### src/rtl/inst_fetch_mod.sv
// inst_fetch_mod
//   Instruction fetch front end for the control unit. Reads opcode bytes from
//   the memory bus at the current PC and requests one PC increment for each
//   byte it consumes. It presents a 9-bit opcode index {cb, byte} and holds it
//   stable until the control unit reports that the instruction has completed.
//
//   Build option:
//     INST_FETCH_CB_PREFIX_EN  defined     : a CB_OPCODE byte starts a second
//                                            fetch, and inst_cb marks the result.
//                              not defined : CB_OPCODE is latched like any other
//                                            opcode; inst_cb is tied to 0.
//
//   Ports:
//     clock, reset  rising-edge clock; synchronous active-high reset
//     pc_in         current PC from the register file
//     mem_addr      read address (pc_in while mem_rd=1, otherwise 0)
//     mem_rd        read request to the memory bus
//     mem_rdata     read data, valid when mem_ready=1
//     mem_ready     the bus completes the read this cycle
//     pc_inc        one-cycle pulse; the register file increments the PC
//     inst_done     the control unit has finished the current instruction
//     inst_buffer   latched opcode byte (the second byte when CB-prefixed)
//     inst_cb       the current opcode is CB-prefixed
//     opcode_index  {inst_cb, inst_buffer}
//     inst_valid    inst_buffer and inst_cb are stable and valid

module inst_fetch_mod #(
    parameter logic [7:0]  CB_OPCODE  = 8'hCB,
    parameter int unsigned ADDR_WIDTH = 16
) (
    input  logic                  clock,
    input  logic                  reset,
    input  logic [ADDR_WIDTH-1:0] pc_in,
    output logic [ADDR_WIDTH-1:0] mem_addr,
    output logic                  mem_rd,
    input  logic [7:0]            mem_rdata,
    input  logic                  mem_ready,
    output logic                  pc_inc,
    input  logic                  inst_done,
    output logic [7:0]            inst_buffer,
    output logic                  inst_cb,
    output logic [8:0]            opcode_index,
    output logic                  inst_valid
);

`ifdef INST_FETCH_CB_PREFIX_EN
    typedef enum logic [1:0] {
        FETCH    = 2'd0,
        CB_FETCH = 2'd1,
        HOLD     = 2'd2
    } state_t;
`else
    typedef enum logic [1:0] {
        FETCH = 2'd0,
        HOLD  = 2'd2
    } state_t;
`endif

    state_t state;
    state_t state_next;

    // State register
    always_ff @(posedge clock) begin
        if (reset) begin
            state <= FETCH;
        end else begin
            state <= state_next;
        end
    end

    // Next-state logic
    always_comb begin
        state_next = state;
        unique case (state)
            FETCH: begin
`ifdef INST_FETCH_CB_PREFIX_EN
                if (mem_ready) begin
                    state_next = (mem_rdata == CB_OPCODE) ? CB_FETCH : HOLD;
                end
`else
                if (mem_ready) begin
                    state_next = HOLD;
                end
`endif
            end
`ifdef INST_FETCH_CB_PREFIX_EN
            CB_FETCH: begin
                if (mem_ready) begin
                    state_next = HOLD;
                end
            end
`endif
            HOLD: begin
                if (inst_done) begin
                    state_next = FETCH;
                end
            end
            default: state_next = FETCH;
        endcase
    end

    // Bus-side outputs. Reset masks pc_inc so that an abandoned read never
    // advances the PC.
    always_comb begin
        mem_rd = 1'b0;
        unique case (state)
            FETCH:    mem_rd = 1'b1;
`ifdef INST_FETCH_CB_PREFIX_EN
            CB_FETCH: mem_rd = 1'b1;
`endif
            default:  mem_rd = 1'b0;
        endcase
        pc_inc   = mem_rd & mem_ready & ~reset;
        mem_addr = mem_rd ? pc_in : '0;
    end

    // Opcode capture. inst_valid is set on the same edge that enters HOLD, so
    // it is high for exactly the cycles spent in HOLD.
`ifdef INST_FETCH_CB_PREFIX_EN
    logic cb_q;

    always_ff @(posedge clock) begin
        if (reset) begin
            inst_buffer <= '0;
            cb_q        <= 1'b0;
            inst_valid  <= 1'b0;
        end else begin
            unique case (state)
                FETCH: begin
                    if (mem_ready) begin
                        if (mem_rdata == CB_OPCODE) begin
                            cb_q <= 1'b1;
                        end else begin
                            inst_buffer <= mem_rdata;
                            cb_q        <= 1'b0;
                            inst_valid  <= 1'b1;
                        end
                    end
                end
                // The second byte is taken verbatim, even when it is CB_OPCODE.
                CB_FETCH: begin
                    if (mem_ready) begin
                        inst_buffer <= mem_rdata;
                        inst_valid  <= 1'b1;
                    end
                end
                HOLD: begin
                    if (inst_done) begin
                        inst_valid <= 1'b0;
                    end
                end
                default: inst_valid <= 1'b0;
            endcase
        end
    end

    assign inst_cb = cb_q;
`else
    always_ff @(posedge clock) begin
        if (reset) begin
            inst_buffer <= '0;
            inst_valid  <= 1'b0;
        end else begin
            unique case (state)
                FETCH: begin
                    if (mem_ready) begin
                        inst_buffer <= mem_rdata;
                        inst_valid  <= 1'b1;
                    end
                end
                HOLD: begin
                    if (inst_done) begin
                        inst_valid <= 1'b0;
                    end
                end
                default: inst_valid <= 1'b0;
            endcase
        end
    end

    assign inst_cb = 1'b0;
`endif

    assign opcode_index = {inst_cb, inst_buffer};

endmodule

### config.mk
export PLATFORM = asap7
export DESIGN_NAME = inst_fetch_mod
export DESIGN_NICKNAME = d
export VERILOG_FILES = /design/src/rtl/inst_fetch_mod.sv
export SDC_FILE = /design/constraint.sdc
export NUM_CORES = 1
export LEC_CHECK = 0
export ABC_AREA = 1
export BUFFER_PORTS_ARGS = -buffer_cell BUFx4_ASAP7_75t_R
export CAP_MARGIN = 25
export CORE_UTILIZATION = 44
export CORNER = TC
export DETAILED_ROUTE_END_ITERATION = 8
export PLACE_DENSITY = 0.83
export SYNTH_ARGS = -nofsm -noshare
export SYNTH_HDL_FRONTEND = slang
export SYNTH_SLANG_ARGS = --single-unit
export TNS_END_PERCENT = 5
### constraint.sdc
# times in ps, capacitances in fF
create_clock -name clock -period 410 [get_ports clock]
set_clock_uncertainty 20 [all_clocks]
set_input_delay 41 -clock clock [delete_from_list [all_inputs] [get_ports clock]]
set_output_delay 41 -clock clock [all_outputs]
set_load 0.5 [all_outputs]
==> impl_metrics.py, run 1 <==
metrics = {
    "critical_path": {
        "ff2ff_path_depth": 4,
        "rrSetupSlack_ps": 145,
        "r2r-end": "inst_buffer[6]",
        "start_kind": "flop",
        "cp.arrival_ps": 263,
        "crit_end": "pc_inc",
        "cp.required_ps": 349,
        "critPathKind": "reg -> out",
        "critPathLaunch": "inst_valid",
        "end_kind": "output pin",
        "path_max_fanout": 27,
        "cp_cell_sequence": "NAND2x1, NOR2x1, BUFx4",
        "r2r-start": "inst_valid",
        "slowest_delay_ps": 124,
        "slowest_stage": "DFFHQNx1",
    },
    "clock_tree": {
        "clk_path_buf_depth": 2,
        "clock-sinks": 9,
        "htreeDepth": 1,
        "cts_buffers": 3,
        "clk_pin_slew_ps": 19,
        "cts_resized": 0,
        "worstSkewPairLatency_ps": 39,
        "hold_buffers": 0,
        "cts_setup_buffers": 0,
        "cts_tree": "built",
        "clockRootBuffer": "BUFx2",
    },
    "sta": {
        "timing.final.ws_setup_ps": 85.9,
        "grt_setup_unrepaired": "false",
        "slew_headroom": 0.389,
        "slew_viol_final": 0,
        "timing_worst_slew_pin_value_ps": 195,
        "hold_viol_final": 0,
        "period_minus_slack_ps": 324,
        "whs_ps": 7.85,
        "min_period_over_period": 0.791,
        "final.setup.tns_ps": 0,
        "final-setup-viol-count": 0,
        "max_freq_ghz": 3.09,
    },
    "die": {
        "dieWidth_um": 6.84,
        "io_pins": 65,
        "core_area_um2": 22.1,
        "start_util": 0.467,
        "rows": 17,
        "die_h_um": 6.84,
        "dieArea_um2": 46.7,
    },
    "placed_design": {
        "port_buffers": 62,
        "gp_congestion": 0.509,
        "dp.cells": 169,
        "postPlaceCellArea_um2": 15.8,
        "place_worst_setup_slack_ps": 130,
        "dp_hpwl_um": 209,
    },
    "detailed_routing": {
        "drt_iter0_markers": 21,
        "drtPass1Iterations": 2,
        "postRouteAntennaNets": 0,
        "routed_wl_um": 236,
        "num_vias": 825,
        "drc": 0,
        "wl_per_cell_um": 1.36,
        "vias_per_cell": 4.77,
    },
    "final_layout": {
        "stdcell_count": 173,
        "mostFrequentLayoutCell": "BUFx4",
        "final_util": 0.729,
        "syn_to_final_growth_pct": 56.2,
        "final_cell_mix": "BUFx4 (62), INVx1 (17), AOI21x1 (17)",
        "antenna_cells": 0,
        "nets": 168,
        "post-route-cell-area_um2": 16.1,
        "drive_gt1_frac": 0.604,
    },
    "synthesis": {
        "ys_warn_count": 1,
        "synth_seq_area_share": 0.255,
        "synthAdderAreaFrac": 0,
        "ys_seq_elements": 9,
        "yosys.area_share.xor_xnor": 0,
        "avgSynthCellArea_um2": 0.117,
        "synth_compound_area_frac": 0.193,
        "netlist_area_um2": 10.3,
        "synth_comb_area_leader": "simple AND/OR/NAND/NOR gates",
        "synth_cells": 88,
        "synth-simple-area-share": 0.286,
        "ys_types": 12,
    },
    "global_routing": {
        "grtUsageTotal": 0.0651,
        "grt_pass1_wl_um": 368,
        "grt-ovfl-total": 0,
        "grt_max_degree": 28,
        "grt_pass1_vias": 850,
    },
    "min_path": {
        "hold_path_class": "in -> reg",
    },
    "power_and_ir_drop": {
        "leakage_nw": 15.3,
        "totalPowerFinal_mw": 0.0814,
        "vdd_drop_max_v": 0.00185,
        "pwr_density_cell_nw_per_um2": 5060,
    },
    "run_status": {
        "status": "completed",
    },
    "job": {
        "drv_cap": 0,
    },
}
[cells in the mapped netlist]
cell type	number	area, um2
INVx1	17	0.744
DFFHQNx1	9	2.62
BUFx12f	3	0.787
OR2x2	1	0.0875
NOR2x1	1	0.0875
AND2x2	16	1.40
NAND2x1	1	0.0875
BUFx2	12	0.875
TIELOx1	1	0.0437
AOI21x1	17	1.98
BUFx6f	2	0.292
NAND3x1	8	1.28
[power by group]
part           internal, mW  switching (mW)
logic                0.0214          0.0100
clock network       0.00986         0.00945
registers            0.0280         0.00271
[registers in the layout, indices dropped and copies added, names as in the netlist]
signal	count
inst_buffer	8
inst_valid	1
[worst max-delay path: cells and delay by family (launching register included)]
| family | cells | cell delay, ps |
|---|---|---|
| buf+inv | 1 | 28 |
| simple gates | 2 | 71 |
| flops | 1 | 124 |
[final cells by class]
| class | instances | area (um2) |
|---|---|---|
| Timing Repair Buffer | 63 | 6.42 |
| Fill cell | 136 | 5.98 |
| Multi-Input combinational cell | 44 | 4.93 |
| Sequential cell | 9 | 2.62 |
| Tap cell | 34 | 0.991 |
| Inverter | 17 | 0.744 |
| Clock buffer | 4 | 0.292 |
| Tie cell | 2 | 0.0875 |
[how the worst min path moves through the flow]
stage                         startpoint        endpoint  slack [ps]  depth (start not counted)
after floorplan             mem_rdata[0]  inst_buffer[0]          30                          2
after global placement    inst_buffer[7]  inst_buffer[7]          47                          3
after detailed placement  inst_buffer[1]  inst_buffer[1]          49                          3
after CTS                          reset  inst_buffer[2]           8                          2
after global routing               reset  inst_buffer[2]           8                          2
final                              reset  inst_buffer[2]           8                          2
[cell families (layout without fill, tap and decap cells)]
logic type	Yosys count	after routing
buffers and inverters	34	84
AND/OR/NAND/NOR	27	27
AO/OA/AOI/OAI	17	17
flip-flops	9	9
other	1	2
[metal layers]
metal | wire (um) | track usage
M4 | 40 | 0.0515
M6 | 0 | 0
M7 | 0 | 0
M5 | 30 | 0.0546
M2 | 68 | 0.107
M3 | 97 | 0.113
Power figures use the tool's default switching activity.
==> run 2: changes to the inputs <==
CORE_UTILIZATION = 36   (was 44)
PLACE_DENSITY = 0.73   (was 0.83)
clock period = 270 ps   (was 410 ps; I/O delays follow)
==> run 2 against run 1 <==
Count of clock-buffer cells in the layout unchanged. First-iteration DRC count decreased by 14%. Non-clock buffer count increased by 10. Register-to-register slack got worse by 60 ps. Final cell count increased by 8.1%. Power increased by 70%. Combinational power increased by 68%. Critical endpoint is now mem_addr[2]. Via count increased by 11%. Sequential power increased by 44%. Sequential share of layout area decreased by 0.95 points.
==> impl_metrics.py, run 2 (synthesis gave the netlist of run 1 again) <==
metrics = {
    "run_status": {
        "status": "completed",
    },
    "global_routing": {
        "grt_max_degree": 26,
        "grt_pass1_wl_um": 410,
        "grtUsageTotal": 0.0617,
        "grt_pass1_vias": 923,
        "grt-ovfl-total": 0,
    },
    "final_layout": {
        "largest_register_ffs": 8,
        "top_register": "inst_buffer",
        "nets": 178,
        "antenna_cells": 0,
        "reg_top3": "inst_buffer x8, inst_valid x1",
        "syn_to_final_growth_pct": 65.9,
        "final_util": 0.629,
        "stdcell_count": 187,
        "final_cell_mix": "BUFx4 (62), INVx1 (17), AOI21x1 (17)",
        "n_fill_cell": 153,
        "drive_gt1_frac": 0.631,
        "post-route-cell-area_um2": 17.1,
        "mostFrequentLayoutCell": "BUFx4",
    },
    "clock_tree": {
        "cts_resized": 0,
        "clk_pin_slew_ps": 20,
        "cts_tree": "built",
        "htreeDepth": 1,
        "clockRootBuffer": "BUFx2",
        "cts_buffers": 3,
        "worstSkewPairLatency_ps": 39,
        "clock-sinks": 9,
        "cts_setup_buffers": 0,
        "hold_buffers": 9,
        "clk_path_buf_depth": 2,
    },
    "sta": {
        "hold_viol_final": 0,
        "timing_worst_slew_pin_value_ps": 83.0,
        "final.setup.tns_ps": 0,
        "final-setup-viol-count": 0,
        "slew_viol_final": 0,
        "grt_setup_unrepaired": "false",
        "max_freq_ghz": 3.95,
        "min_period_over_period": 0.938,
        "timing.final.ws_setup_ps": 16.7,
        "slew_headroom": 0.741,
        "period_minus_slack_ps": 253,
    },
    "detailed_routing": {
        "wl_m4_um": 46,
        "drtPass1Iterations": 2,
        "postRouteAntennaNets": 0,
        "vias_per_cell": 4.89,
        "wl_m3_um": 110,
        "drt_iter0_markers": 18,
        "wl_per_cell_um": 1.35,
        "num_vias": 915,
        "drc": 0,
        "routed_wl_um": 252,
        "m2_length_um": 76,
    },
    "placed_design": {
        "gp_congestion": 0.538,
        "place_worst_setup_slack_ps": 62.6,
        "dp_hpwl_um": 218,
        "postPlaceCellArea_um2": 16.0,
        "port_buffers": 62,
        "dp.cells": 174,
    },
    "critical_path": {
        "critPathKind": "reg -> out",
        "ff2ff_path_depth": 4,
        "r2r-end": "inst_buffer[2]",
        "cp_top_family": "buffers and inverters",
        "path_max_fanout": 25,
        "cp_cell_sequence": "BUFx3, AND2x2, BUFx4",
        "cp.arrival_ps": 206,
        "slowest_delay_ps": 56,
        "end_kind": "output pin",
        "slowest_stage": "DFFHQNx1",
        "start_kind": "flop",
        "rrSetupSlack_ps": 85,
        "worst-path-buf-inv": 2,
        "r2r-start": "inst_valid",
        "cp.required_ps": 223,
    },
    "die": {
        "start_util": 0.379,
        "dieWidth_um": 7.35,
        "core_area_um2": 27.1,
        "io_pins": 65,
        "rows": 19,
        "dieArea_um2": 54.0,
        "die_h_um": 7.35,
    },
    "min_path": {
        "hold_path_end": "inst_buffer[4]",
        "hold_path_class": "in -> reg",
        "min_path_cells": 3,
        "worstHoldStart": "mem_rdata[4]",
    },
    "job": {
        "drv_cap": 0,
    },
    "power_and_ir_drop": {
        "vdd_drop_max_v": 0.00512,
        "pwr_density_cell_nw_per_um2": 8080,
        "leakage_nw": 16.3,
    },
}
## run 2: tightest hold or removal path: cells and delay by family
family | cells | cell delay [ps]
buffers and inverters | 1 | 22
AOI/OAI and AO/OA | 1 | 10
and+or+nand+nor | 1 | 14
## run 2: layout make-up
type | instances | area (um2) | share of cell area
flip-flops and latches | 9 | 2.62 | 0.154
repair buffers | 73 | 7.16 | 0.419
multi-input cells | 44 | 4.93 | 0.289
well taps | 38 | 1.11 | 0.0649
tie cells | 2 | 0.0875 | 0.00512
inverters | 17 | 0.744 | 0.0436
clock buffers | 4 | 0.423 | 0.0248
## run 2: metal layers
metal  part of all wire  vias to the layer above  global-route usage
M7                    0                        -                   0
M6                    0                        0                   0
M5                0.075                        0              0.0296
M4                 0.18                       34              0.0596
M3                 0.44                       80               0.117
M2                 0.30                      428               0.100
M1                    -                      373                   -
## run 2: worst max path at each step
stage	from	endpoint	cells after the start
6_report	inst_valid	mem_addr[2]	3
5_1_grt	inst_valid	mem_addr[1]	3
4_1_cts	inst_valid	mem_addr[8]	3
3_5_place_dp	inst_valid	mem_addr[8]	3
3_3_place_gp	inst_valid	mem_addr[4]	3
2_1_floorplan	inst_valid	pc_inc	4
## run 2: metrics by stage
stage               hold WS [ps]  total power [mW]
global route               0.591             0.142
global placement            38.0            0.0959
floorplan                   16.1            0.0734
detailed placement          38.2            0.0966
finish                     0.516             0.138
CTS                       0.0541             0.139
## run 2: report_power, final
group          total [mW]  internal (mW)  switching [mW]
Clock              0.0412         0.0268          0.0144
Combinational      0.0526         0.0343          0.0184
Sequential         0.0442         0.0424         0.00177
Total               0.138          0.103          0.0345
==> run 3: changes to the inputs <==
MAX_ROUTING_LAYER = M5   (was not set)
==> run 3 against run 2 <==
Highest routed layer unchanged. Register-to-register slack improved by 2 ps. Maximum frequency fell by 0.40%. Critical path depth did not move. Sequential cell count did not move. Final cell count rose by 0.53%. Clock power barely moved.
==> impl_metrics.py, run 3 (synthesis gave the netlist of run 1 again) <==
metrics = {
    "sta": {
        "final-setup-viol-count": 0,
        "timing.final.ws_setup_ps": 15.7,
        "grt_setup_unrepaired": "false",
        "timing_worst_slew_pin_value_ps": 80.4,
        "hold_viol_final": 0,
        "period_minus_slack_ps": 254,
        "slew_headroom": 0.749,
        "min_period_over_period": 0.942,
        "final.setup.tns_ps": 0,
        "max_freq_ghz": 3.93,
        "slew_viol_final": 0,
    },
    "critical_path": {
        "cp_top_family": "buffers and inverters",
        "critPathKind": "reg -> out",
        "cp.arrival_ps": 207,
        "end_kind": "output pin",
        "start_kind": "flop",
        "slowest_stage": "DFFHQNx1",
        "path_max_fanout": 25,
        "cp.required_ps": 223,
        "cp_cell_sequence": "BUFx3, AND2x2, BUFx4",
        "worst-path-buf-inv": 2,
        "slowest_delay_ps": 56,
    },
    "power_and_ir_drop": {
        "power.switching_mw": 0.0345,
        "p_clk_frac": 0.298,
        "p_sw_frac": 0.250,
        "combPwrFrac": 0.383,
        "p_seq_frac": 0.320,
        "pwr_density_cell_nw_per_um2": 8060,
        "power.internal_mw": 0.104,
        "vdd_drop_max_v": 0.00473,
        "leakage_nw": 16.3,
    },
    "clock_tree": {
        "clock-sinks": 9,
        "htreeDepth": 1,
        "clk_path_buf_depth": 2,
        "cts_tree": "built",
        "clk_pin_slew_ps": 20,
        "cts_buffers": 3,
        "worstSkewPairLatency_ps": 39,
        "clockRootBuffer": "BUFx2",
        "cts_setup_buffers": 0,
    },
    "final_layout": {
        "largest_register_ffs": 8,
        "nets": 179,
        "top_register": "inst_buffer",
        "final_cell_mix": "BUFx4 (62), INVx1 (17), AOI21x1 (17)",
        "syn_to_final_growth_pct": 66.6,
        "reg_top3": "inst_buffer x8, inst_valid x1",
        "antenna_cells": 0,
        "mostFrequentLayoutCell": "BUFx4",
        "drive_gt1_frac": 0.633,
    },
    "placed_design": {
        "place_worst_setup_slack_ps": 63.0,
        "dp_hpwl_um": 217,
        "port_buffers": 62,
        "gp_congestion": 0.605,
    },
    "detailed_routing": {
        "num_vias": 903,
        "vias_per_cell": 4.80,
        "wl_per_cell_um": 1.36,
        "routed_wl_um": 255,
        "postRouteAntennaNets": 0,
        "drt_iter0_markers": 20,
        "drc": 0,
        "drtPass1Iterations": 2,
    },
    "die": {
        "start_util": 0.379,
        "dieArea_um2": 54.0,
        "io_pins": 65,
        "rows": 19,
        "dieWidth_um": 7.35,
        "core_area_um2": 27.1,
        "die_h_um": 7.35,
    },
    "global_routing": {
        "grt-ovfl-total": 0,
        "grt_pass1_wl_um": 421,
        "grt_pass1_vias": 951,
        "grt_max_degree": 26,
        "grtUsageTotal": 0.0829,
    },
    "job": {
        "drv_cap": 0,
    },
    "run_status": {
        "status": "completed",
    },
    "min_path": {
        "hold_path_class": "in -> reg",
    },
}
## run 3: metal layers
layer,up-vias,GRT usage,wire (um)
M6,0,-,0
M3,79,0.114,106
M1,375,-,-
M5,0,0.0469,26
M7,-,-,0
M2,417,0.105,82
M4,32,0.0531,40
## run 3: final timing paths
check                 startpoint             end  slack, ps  cells after the start
setup / recovery      inst_valid     mem_addr[8]         16                      3
hold / removal             reset  inst_buffer[4]          9                      3
setup reg to reg      inst_valid  inst_buffer[0]         86                      4
hold reg to reg   inst_buffer[1]  inst_buffer[1]         48                      3
## run 3: cell type report
cell class	instances	area, um2
tie	2	0.0875
clock buffer	4	0.423
tap	38	1.11
multi-input combinational	44	4.93
inverter	17	0.744
timing repair buffer	74	7.23
fill	154	10.0
sequential	9	2.62
## run 3: worst min-delay path: cells and delay by family
| family | cells | cell delay (ps) |
|---|---|---|
| buffers and inverters | 2 | 43 |
| AO/OA/AOI/OAI | 1 | 11 |
## run 3: power by group through the flow
| stage | combinational (mW) | sequential (mW) | clock, mW |
|---|---|---|---|
| after floorplan | 0.0279 | 0.0455 | 0 |
| after global placement | 0.0504 | 0.0456 | 0 |
| after detailed placement | 0.0510 | 0.0456 | 0 |
| after CTS | 0.0536 | 0.0442 | 0.0418 |
| after global routing | 0.0556 | 0.0443 | 0.0434 |
| final | 0.0529 | 0.0442 | 0.0412 |
## run 3: timing repair
item                                   4_1_cts  5_1_grt
hold buffers                                10        0
setup endpoints to repair                    0        0
gates resized for setup                      0        0
endpoints found under the hold margin        9        0
## run 3: through the flow
stage | utilization | instance area, um2 | hold WS (ps) | power, mW | cells
2_1_floorplan | - | 10.3 | 16.1 | 0.0734 | 89
3_3_place_gp | 0.589 | 16.0 | 38.0 | 0.0959 | 174
3_5_place_dp | 0.589 | 16.0 | 38.4 | 0.0966 | 174
4_1_cts | 0.632 | 17.1 | 8.11 | 0.140 | 188
5_1_grt | 0.632 | 17.1 | 8.33 | 0.143 | 188
6_report | 0.632 | 17.1 | 9.18 | 0.138 | 188
